File: src/rtl/pipeline_pkg.sv
// Shared types and default constants for the pipeline controller.
package pipeline_pkg;

   localparam int DEF_NUM_STAGES    = 5;
   localparam int DEF_NUM_STALL_SRC = 2;
   localparam int DEF_HAZ_STAGE     = 2;
   localparam int DEF_TIMEOUT       = 1024;
   localparam int DEF_CNT_W         = 32;
   localparam int MAX_STAGES        = 8;

   // Trap sequencer states
   typedef enum logic [1:0] {
      ST_IDLE     = 2'd0,
      ST_FLUSH    = 2'd1,
      ST_DRAIN    = 2'd2,
      ST_REDIRECT = 2'd3
   } pipe_state_e;

   // Index of the oldest (highest-numbered) erroring stage; the last stage is excluded.
   function automatic int oldest_err(input logic [MAX_STAGES-1:0] err, input int num_stages);
      int idx;
      idx = 0;
      for (int k = 0; k < MAX_STAGES; k++) begin
         if ((k < num_stages - 1) && err[k]) begin
            idx = k;
         end
      end
      return idx;
   endfunction

endpackage

File: src/rtl/stall_watchdog.sv
// Consecutive-stall watchdog with sticky timeout flag, plus a free-running
// count of cycles in which the whole pipeline was held.
module stall_watchdog
   import pipeline_pkg::*;
#(
   parameter int TIMEOUT = DEF_TIMEOUT,
   parameter int CNT_W   = DEF_CNT_W
) (
   input  logic             clk_i,
   input  logic             rst_i,
   input  logic             stall_any_i,
   input  logic             pipe_stall_i,
   input  logic             timeout_clr_i,
   output logic             stall_timeout_o,
   output logic [CNT_W-1:0] stall_cycles_o
);

   localparam int              WD_W   = $clog2(TIMEOUT + 1);
   localparam logic [WD_W-1:0] WD_MAX = WD_W'(TIMEOUT);
   localparam logic [WD_W-1:0] WD_ONE = WD_W'(1);
   localparam logic [CNT_W-1:0] CY_ONE = CNT_W'(1);

   logic [WD_W-1:0]  wd_q, wd_d;
   logic             timeout_q, timeout_d;
   logic [CNT_W-1:0] cycles_q, cycles_d;

   // Next-state: saturating stall run length, sticky flag (set beats clear), wrapping cycle count
   always_comb begin
      wd_d      = wd_q;
      timeout_d = timeout_q;
      cycles_d  = cycles_q;
      if (stall_any_i) begin
         if (wd_q < WD_MAX) begin
            wd_d = wd_q + WD_ONE;
         end else begin
            wd_d = WD_MAX;
         end
      end else begin
         wd_d = {WD_W{1'b0}};
      end
      if (stall_any_i && (wd_d == WD_MAX)) begin
         timeout_d = 1'b1;
      end else if (timeout_clr_i) begin
         timeout_d = 1'b0;
      end else begin
         timeout_d = timeout_q;
      end
      if (pipe_stall_i) begin
         cycles_d = cycles_q + CY_ONE;
      end else begin
         cycles_d = cycles_q;
      end
   end

   // Counter and flag registers
   always_ff @(posedge clk_i or posedge rst_i) begin
      if (rst_i) begin
         wd_q      <= {WD_W{1'b0}};
         timeout_q <= 1'b0;
         cycles_q  <= {CNT_W{1'b0}};
      end else begin
         wd_q      <= wd_d;
         timeout_q <= timeout_d;
         cycles_q  <= cycles_d;
      end
   end

   assign stall_timeout_o = timeout_q;
   assign stall_cycles_o  = cycles_q;

endmodule

File: src/rtl/pipeline_controller.sv
// Pipeline hazard/stall/trap controller: combinational per-stage stall and
// flush masks, a four-state trap sequencer and a stall watchdog.
module pipeline_controller
   import pipeline_pkg::*;
#(
   parameter int NUM_STAGES    = DEF_NUM_STAGES,
   parameter int NUM_STALL_SRC = DEF_NUM_STALL_SRC,
   parameter int HAZ_STAGE     = DEF_HAZ_STAGE,
   parameter int TIMEOUT       = DEF_TIMEOUT,
   parameter int CNT_W         = DEF_CNT_W
) (
   input  logic                          i_clk,
   input  logic                          i_rst,
   input  logic                          i_data_hazard,
   input  logic                          i_control_hazard,
   input  logic [NUM_STALL_SRC-1:0]      i_stall_req,
   input  logic [NUM_STAGES-1:0]         i_err,
   input  logic                          i_mem_busy,
   input  logic                          i_timeout_clr,
   output logic [NUM_STAGES-1:0]         o_stall,
   output logic [NUM_STAGES-1:0]         o_flush,
   output logic                          o_redirect,
   output logic [$clog2(NUM_STAGES)-1:0] o_trap_stage,
   output logic                          o_trap_active,
   output logic                          o_stall_timeout,
   output logic [CNT_W-1:0]              o_stall_cycles
);

   localparam int                   TS_W       = $clog2(NUM_STAGES);
   localparam logic [NUM_STAGES-1:0] ONE_MASK   = {{(NUM_STAGES-1){1'b0}}, 1'b1};
   localparam logic [NUM_STAGES-1:0] ALL_MASK   = {NUM_STAGES{1'b1}};
   localparam logic [NUM_STAGES-1:0] TAIL_MASK  = {{(NUM_STAGES-1){1'b1}}, 1'b0};
   localparam logic [NUM_STAGES-1:0] FRONT_MASK = (ONE_MASK << HAZ_STAGE) - ONE_MASK;
   localparam logic [NUM_STAGES-1:0] HAZ_MASK   = ONE_MASK << HAZ_STAGE;
   localparam logic [NUM_STAGES-1:0] CTRL_MASK  = FRONT_MASK << 1;

   pipe_state_e           state_q, state_d;
   logic [TS_W-1:0]       trap_stage_q, trap_stage_d;
   logic [MAX_STAGES-1:0] err_ext_s;
   logic                  err_any_s;
   logic                  stall_any_s;
   int                    err_idx_s;
   logic [NUM_STAGES-1:0] stall_s, flush_s;
   logic                  redirect_s;

   // Decode hazards/errors into stage masks and choose the next trap state
   always_comb begin
      state_d      = state_q;
      trap_stage_d = trap_stage_q;
      stall_s      = {NUM_STAGES{1'b0}};
      flush_s      = {NUM_STAGES{1'b0}};
      redirect_s   = 1'b0;
      err_ext_s    = {MAX_STAGES{1'b0}};
      err_ext_s[NUM_STAGES-1:0] = i_err;
      err_any_s    = |i_err[NUM_STAGES-2:0];
      err_idx_s    = oldest_err(err_ext_s, NUM_STAGES);
      stall_any_s  = |i_stall_req;
      case (state_q)
         ST_IDLE: begin
            if (err_any_s) begin
               flush_s      = ((ONE_MASK << (err_idx_s + 1)) - ONE_MASK) << 1;
               trap_stage_d = TS_W'(err_idx_s);
               state_d      = ST_FLUSH;
            end else if (stall_any_s) begin
               stall_s = ALL_MASK;
            end else if (i_control_hazard) begin
               flush_s = CTRL_MASK;
            end else if (i_data_hazard) begin
               stall_s = FRONT_MASK;
               flush_s = HAZ_MASK;
            end else begin
               state_d = ST_IDLE;
            end
         end
         ST_FLUSH: begin
            stall_s = ONE_MASK;
            flush_s = TAIL_MASK;
            state_d = ST_DRAIN;
         end
         ST_DRAIN: begin
            stall_s = ONE_MASK;
            if (i_mem_busy) begin
               flush_s = TAIL_MASK;
            end else begin
               state_d = ST_REDIRECT;
            end
         end
         ST_REDIRECT: begin
            redirect_s = 1'b1;
            flush_s    = ONE_MASK;
            state_d    = ST_IDLE;
         end
         default: begin
            state_d = ST_IDLE;
         end
      endcase
      // Reset forces bubbles everywhere and suppresses any redirect
      if (i_rst) begin
         stall_s    = {NUM_STAGES{1'b0}};
         flush_s    = ALL_MASK;
         redirect_s = 1'b0;
      end else begin
         redirect_s = redirect_s;
      end
   end

   // Trap state and trapped-stage registers
   always_ff @(posedge i_clk or posedge i_rst) begin
      if (i_rst) begin
         state_q      <= ST_IDLE;
         trap_stage_q <= {TS_W{1'b0}};
      end else begin
         state_q      <= state_d;
         trap_stage_q <= trap_stage_d;
      end
   end

   stall_watchdog #(
      .TIMEOUT (TIMEOUT),
      .CNT_W   (CNT_W)
   ) u_watchdog (
      .clk_i           (i_clk),
      .rst_i           (i_rst),
      .stall_any_i     (stall_any_s && (state_q == ST_IDLE)),
      .pipe_stall_i    (stall_s[NUM_STAGES-1]),
      .timeout_clr_i   (i_timeout_clr),
      .stall_timeout_o (o_stall_timeout),
      .stall_cycles_o  (o_stall_cycles)
   );

   assign o_stall       = stall_s;
   assign o_flush       = flush_s;
   assign o_redirect    = redirect_s;
   assign o_trap_stage  = trap_stage_q;
   assign o_trap_active = (state_q != ST_IDLE);

endmodule

File: config.mk
export PLATFORM = asap7
export DESIGN_NAME = pipeline_controller
export DESIGN_NICKNAME = d
export VERILOG_FILES = /design/src/rtl/pipeline_pkg.sv /design/src/rtl/stall_watchdog.sv /design/src/rtl/pipeline_controller.sv
export SDC_FILE = /design/constraint.sdc
export NUM_CORES = 1
export LEC_CHECK = 0
export BUFFER_PORTS_ARGS = -buffer_cell BUFx2_ASAP7_75t_R
export CORE_MARGIN = 1
export CORE_UTILIZATION = 57
export CORNER = WC
export CTS_BUF_LIST = BUFx8_ASAP7_75t_R
export DETAILED_ROUTE_END_ITERATION = 6
export MAX_ROUTING_LAYER = M5
export PLACE_DENSITY = 0.84
export SLEW_MARGIN = 20
export SYNTH_ARGS = -nofsm -noshare
export SYNTH_HDL_FRONTEND = slang
export SYNTH_HIERARCHICAL = 1
export SYNTH_MINIMUM_KEEP_SIZE = 0
export SYNTH_SLANG_ARGS = --single-unit
export TNS_END_PERCENT = 100
File: constraint.sdc
# times in ps, capacitances in fF
create_clock -name i_clk -period 640 [get_ports i_clk]
set_input_delay 128 -clock i_clk [delete_from_list [all_inputs] [get_ports i_clk]]
set_output_delay 128 -clock i_clk [all_outputs]
set_load 1 [all_outputs]
# Yosys cells after proc, flatten, opt, wreduce, memory -nomap -nowiden
# Cells that the tools add are included.
[word_totals]
ff_bits = 49
[op_classes]
n_reduce_logical = 10
n_mux = 28
n_lt_le_gt_ge = 1
eq_ne = 8
addsub = 4
n_shift = 1
[op_table]
columns = ["operator", "n"]
rows = [
  ["adder 32 x 1 -> 32 bit, second input constant", 1],
  ["two-way mux 5 bit", 6],
  ["two-way mux 11 bit", 2],
  ["one-hot mux 5 bit (4 select lines)", 1],
  ["two-way mux 2 bit", 9],
  ["adder 11 x 1 -> 11 bit, second input constant", 1],
  ["equality test 11 bit, second input constant", 1],
  ["< comparator 11 bit, second input constant", 1],
  ["one-hot mux 5 bit (2 select lines)", 1],
  ["two-way mux 3 bit", 3],
  ["inequality test 3 bit, second input constant", 3],
  ["one-hot mux 2 bit (4 select lines)", 1],
  ["two-way mux 1 bit", 5],
  ["equality test 2 bit, second input constant", 2],
  ["AND reduction 4 bit", 1],
  ["nonzero test 2 bit", 2],
  ["OR reduction 2 bit", 2],
  ["OR reduction 4 bit", 1],
  ["<< shifter 1 x 3 -> 4 bit, first input constant", 1],
  ["subtractor 4 x 1 -> 4 bit, second input constant", 1],
  ["adder 2 x 1 -> 3 bit, second input constant", 1],
  ["equality test 2 x 1 -> 1 bit, second input constant", 1],
  ["logical AND 1 bit", 2],
  ["logical NOT 2 bit", 1],
  ["2 further kinds", 2],
]

# Depth between registers and ports, before layout
[depth]
depth_word = 9
ltp_mapped = 11

# Cells and area by module
# Netlist, hierarchy kept.
[modules_own_cells]
columns = ["mod", "n_inst", "seq_area_each_um2", "cells_each", "area_each_um2"]
rows = [
  ["stall_watchdog", 1, 16.680, 190, 30.997],
  ["pipeline_controller", 1, 1.516, 53, 5.832],
]

# Worst setup path after synthesis
# No wires, ideal clock.
[synth_timing]
path_type = "input to register"
from = "input i_err[0]"
to = "register u_watchdog.cycles_q[20], in the netlist u_watchdog/stall_cycles_o[20]"
setup_ps = 34.2
setup_slack_ps = 24.6
t_arrival_ps = 581.2
t_required_ps = 605.8
cell_stages = 9
cell_sequence = "OR4x1 NOR2x1 AND2x2 INVx1 OR5x1 BUFx6f OR5x2 OR3x1 XNOR2x2"
[synth_via]
elab_chain_cells = 4
[synth_lines]
columns = ["element", "line_no", "rtl"]
rows = [
  ["start, declared", "pipeline_controller.sv:17", "input logic [NUM_STAGES-1:0] i_err,"],
  ["OR reduction 4 bit", "pipeline_controller.sv:55", "err_any_s = |i_err[NUM_STAGES-2:0];"],
  ["two-way mux 5 bit", "pipeline_controller.sv:60", "if (err_any_s) begin"],
  ["one-hot mux 5 bit (2 select lines)", "pipeline_controller.sv:58", "case (state_q)"],
  ["two-way mux 5 bit", "pipeline_controller.sv:98", "if (i_rst) begin"],
  ["end signal, assigned", "stall_watchdog.sv:60", "cycles_q <= {CNT_W{1'b0}};"],
  ["end signal, assigned", "stall_watchdog.sv:64", "cycles_q <= cycles_d;"],
  ["end, declared", "stall_watchdog.sv:25", "logic [CNT_W-1:0] cycles_q, cycles_d;"],
]
# No other way between the ends.
# A chain may end at the register's enable or synchronous reset.

# Final worst setup path
[layout_timing]
from = "register state_q[1]"
to = "register u_watchdog.cycles_q[18], in the netlist u_watchdog/stall_cycles_o[18]"
[layout_via]
elab_chain_cells = 4
elab_cells_between_ends = 6
cone_classes = "eq/ne (2); mux (2); reduce/logical (2)"
[layout_lines]
columns = ["element", "line_no", "rtl"]
rows = [
  ["start, declared", "pipeline_controller.sv:37", "pipe_state_e state_q, state_d;"],
  ["start signal, assigned", "pipeline_controller.sv:113", "state_q <= state_d;"],
  ["equality test 2 bit or equality test 2 x 1 -> 1 bit (tied branches)", "pipeline_controller.sv:58", ""],
  ["OR reduction 2 bit (no line)", "-", ""],
  ["one-hot mux 5 bit (2 select lines) *", "pipeline_controller.sv:58", ""],
  ["two-way mux 5 bit *", "pipeline_controller.sv:98", ""],
]
# Mark *: on every way between the ends. The rest lies on a longest branch, timed or not.

==> flow_metrics.env <==
export IMPL_viasPerCell=6.126
export IMPL_wl_m4_um=72
export IMPL_cts_resized_gates=0
export IMPL_timing_fmax_ghz=1.788
export IMPL_drt_initial_drc_count=76
export IMPL_die_area_sq_um=100.8
export IMPL_dp_hpwl_um=530.8
export IMPL_fp_dieW_um=10.04
export IMPL_crit_fanout=6
export IMPL_nNetsFinal=367
export IMPL_grt_max_degree=33
export IMPL_finalCriticalPeriod_ps=559.3
export IMPL_synthCells=243
export IMPL_yosysUniqueCellTypes=31
export IMPL_cts_buffers_inserted=5
export IMPL_max_vdd_ir_drop_v=0.001665
export IMPL_seq_area_frac_synth=0.4941
export IMPL_yosys_top_cells_area="DFFASRHQNx1, XNOR2x2, INVx1"
export IMPL_cp_data_arrival_time_ps=600
export IMPL_vias=2530
export IMPL_io_pins=61
export IMPL_crit_required_ps=681
export IMPL_core_area_sq_um=62.58
export IMPL_setup_viol=0
export IMPL_drcViolationCount=0
export IMPL_end_kind="flip-flop"
export IMPL_clock_sinks=48
export IMPL_multi_input_area_sq_um=15.62
export IMPL_cts_setup_buffers=0
export IMPL_wl_per_cell_um=1.630
export IMPL_cp_start_kind="flip-flop"
export IMPL_synth_avg_cell_area_sq_um=0.1516
export IMPL_fin_setup_tns_ps=0
export IMPL_ys_ff_latch=48
export IMPL_total_power_uw=176.2
export IMPL_slew_headroom=0.3226
export IMPL_cts_htree_levels=2
export IMPL_wl_m2_um=236
export IMPL_num_rows=29
export IMPL_yosysTopAreaCellShare=0.4941
export IMPL_power_density_nw_per_um2=3836
export IMPL_worst_r2r_path_depth=9
export IMPL_drt_wl_total_um=673
export IMPL_worstSetupPathType="flip-flop to flip-flop"
export IMPL_rsz0062_at_grt="false"
export IMPL_startpoint="state_q[1]"
export IMPL_min_path_type="input port to asynchronous set/reset pin"
export IMPL_final_antenna_net_count=0
export IMPL_overflow=0
export IMPL_maxSlewViolCount=0
export IMPL_syn_to_final_growth_pct=24.70
export IMPL_outcome="complete, no violations"
export IMPL_clk_latency_ps=69
export IMPL_gp_congestion=0.5823
export IMPL_worstReg2RegEnd="u_watchdog/stall_cycles_o[18]"
export IMPL_hold_viol=0
export IMPL_num_antenna_cells=0
export IMPL_drt_pass1_iter_count=3
export IMPL_root_buffer="BUFx8"
export IMPL_grt_pass1_vias=2467
export IMPL_synthesis_area_sq_um=36.83
export IMPL_skew_ps=3.391
export IMPL_die_y_um=10.04
export IMPL_timing_final_crit_share=0.8740
export IMPL_power_leakage_nw=484.7
export IMPL_wl_m3_um=342
export IMPL_critical_path_endpoint="u_watchdog/stall_cycles_o[18]"
export IMPL_tritoncts="built"
export IMPL_r2r_slack_ps=81
export IMPL_timing_rr_start="state_q[1]"
export IMPL_portBuffers=58
export IMPL_grtUsageTotal=0.1126
export IMPL_ys_warnings_count=33
export IMPL_drv_cap=0
export IMPL_grt_pass1_wl_um=1121
export IMPL_drive_gt1_frac=0.3746
export IMPL_n_fill_cell=339
export IMPL_postCtsHoldBufs=0
export IMPL_clk_path_buf_depth=2
export IMPL_register_area_sq_um=18.20
export IMPL_yosysTopAreaCell="DFFASRHQNx1"
export IMPL_path_clk_slew_ps=25
export IMPL_start_util=0.5885
export IMPL_worst_pin_slew_ps=216.8
-- Yosys cell counts --
cell type     n
TIELOx1       1
AND2x2        4
BUFx6f        2
XNOR2x2      25
OR5x2         2
BUFx2         7
OA21x2        4
XNOR2x1       3
OR4x2         4
INVx6         1
OR2x2         7
OR5x1         5
OR4x1        13
AND2x6        1
TIEHIx1       2
AND3x1        6
AOI21x1       2
AO32x1        1
AO21x1        6
XOR2x2        4
OA211x2       1
OAI21x1       8
DFFASRHQNx1  48
OR3x1        16
NAND2x1       6
AO21x2        2
AND4x1        6
AO22x1        1
OR2x4         2
NOR2x1        8
INVx1        45
-- report_power, final --
group | internal (mW) | total [mW] | switching [mW]
clock network | 0.0295 | 0.0520 | 0.0225
registers | 0.0594 | 0.0664 | 0.00696
logic | 0.0300 | 0.0577 | 0.0274
-- cells by family (layout without fill, tap and decap cells) --
| family | after synthesis | count (layout) | synth area share |
|---|---|---|---|
| flip-flops | 48 | 48 | 0.4941 |
| AND/OR/NAND/NOR | 80 | 80 | 0.2110 |
| buffers and inverters | 55 | 121 | 0.07838 |
| XOR/XNOR | 32 | 32 | 0.1405 |
| AO/OA/AOI/OAI | 25 | 25 | 0.07245 |
| other | 3 | 49 | 0.003563 |
-- layout make-up --
class                   count  share of cell area
clock buffers               7             0.02667
clock inverters             1            0.001587
inverters                  46             0.04571
multi-input cells         137              0.3400
flip-flops and latches     48              0.3962
well taps                  58             0.03683
tie cells                  49             0.04667
repair buffers             67              0.1063
-- stage by stage --
| stage | area, sq um | setup slack [ps] | utilization | cells | hold WS, ps |
|---|---|---|---|---|---|
| 4_1_cts | 45.93 | 79.19 | 0.7339 | 413 | 89.05 |
| 5_1_grt | 45.93 | 68.30 | 0.7339 | 413 | 90.26 |
| 6_report | 45.93 | 80.66 | 0.7339 | 413 | 88.56 |
| 2_1_floorplan | 38.84 | 24.56 | - | 289 | 89.70 |
| 3_5_place_dp | 44.63 | 8.515 | 0.7132 | 405 | 101.1 |
| 3_3_place_gp | 44.63 | 14.90 | 0.7132 | 405 | 94.78 |
-- registers in the layout, summed over array words and instances (netlist names) --
| name | cells |
|---|---|
| o_trap_stage | 2 |
| state_q | 2 |
| u_watchdog/stall_cycles_o | 32 |
| u_watchdog/stall_timeout_o | 1 |
| u_watchdog/wd_q | 11 |
-- cells in the final DEF (no fill, tap or decap) --
cell type / Yosys / layout
BUFx2: 7 / 67
DFFASRHQNx1: 48 / 48
TIEHIx1: 2 / 48
INVx1: 45 / 44
XNOR2x2: 25 / 25
OR3x1: 16 / 16
OR4x1: 13 / 13
OAI21x1: 8 / 8
NOR2x1: 8 / 8
OR2x2: 7 / 7
BUFx8: 0 / 7
AO21x1: 6 / 6
NAND2x1: 6 / 6
AND3x1: 6 / 6
AND4x1: 6 / 6
OR5x1: 5 / 5
XOR2x2: 4 / 4
OA21x2: 4 / 4
AND2x2: 4 / 4
OR4x2: 4 / 4
XNOR2x1: 3 / 3
AOI21x1: 2 / 2
AO21x2: 2 / 2
OR2x4: 2 / 2
OR5x2: 2 / 2
AND2x6: 1 / 1
AO32x1: 1 / 1
INVx6: 1 / 1
OA211x2: 1 / 1
TIELOx1: 1 / 1
INVx3: 0 / 1
AO22x1: 1 / 1
INVx2: 0 / 1
-- layer usage --
| metal | up-vias | GRT usage | part of all wire |
|---|---|---|---|
| M7 | - | - | 0 |
| M6 | 0 | - | 0 |
| M5 | 0 | 0.02596 | 0.031 |
| M4 | 28 | 0.03714 | 0.11 |
| M3 | 147 | 0.1794 | 0.51 |
| M2 | 1398 | 0.1798 | 0.35 |
| M1 | 957 | - | - |
-- worst max-delay path, cell delays in order (launching register included) --
cell	delay, ps
DFFASRHQNx1	95
AND2x6	48
INVx6	15
NOR2x1	20
AND2x2	36
INVx1	18
OR5x1	79
OR5x2	92
OR5x1	80
XNOR2x2	47
-- worst min-delay path by stage --
stage | end | from | cells past startpoint
after detailed placement | o_trap_stage[0] | o_trap_stage[0] | 2
after floorplan | u_watchdog/stall_cycles_o[7] | u_watchdog/stall_cycles_o[7] | 1
after CTS | state_q[1] | i_rst | 2
after global placement | u_watchdog/stall_cycles_o[7] | u_watchdog/stall_cycles_o[7] | 1
final | state_q[0] | i_rst | 2
after global routing | state_q[0] | i_rst | 2
Note: power is estimated with default switching activity, not from simulation.
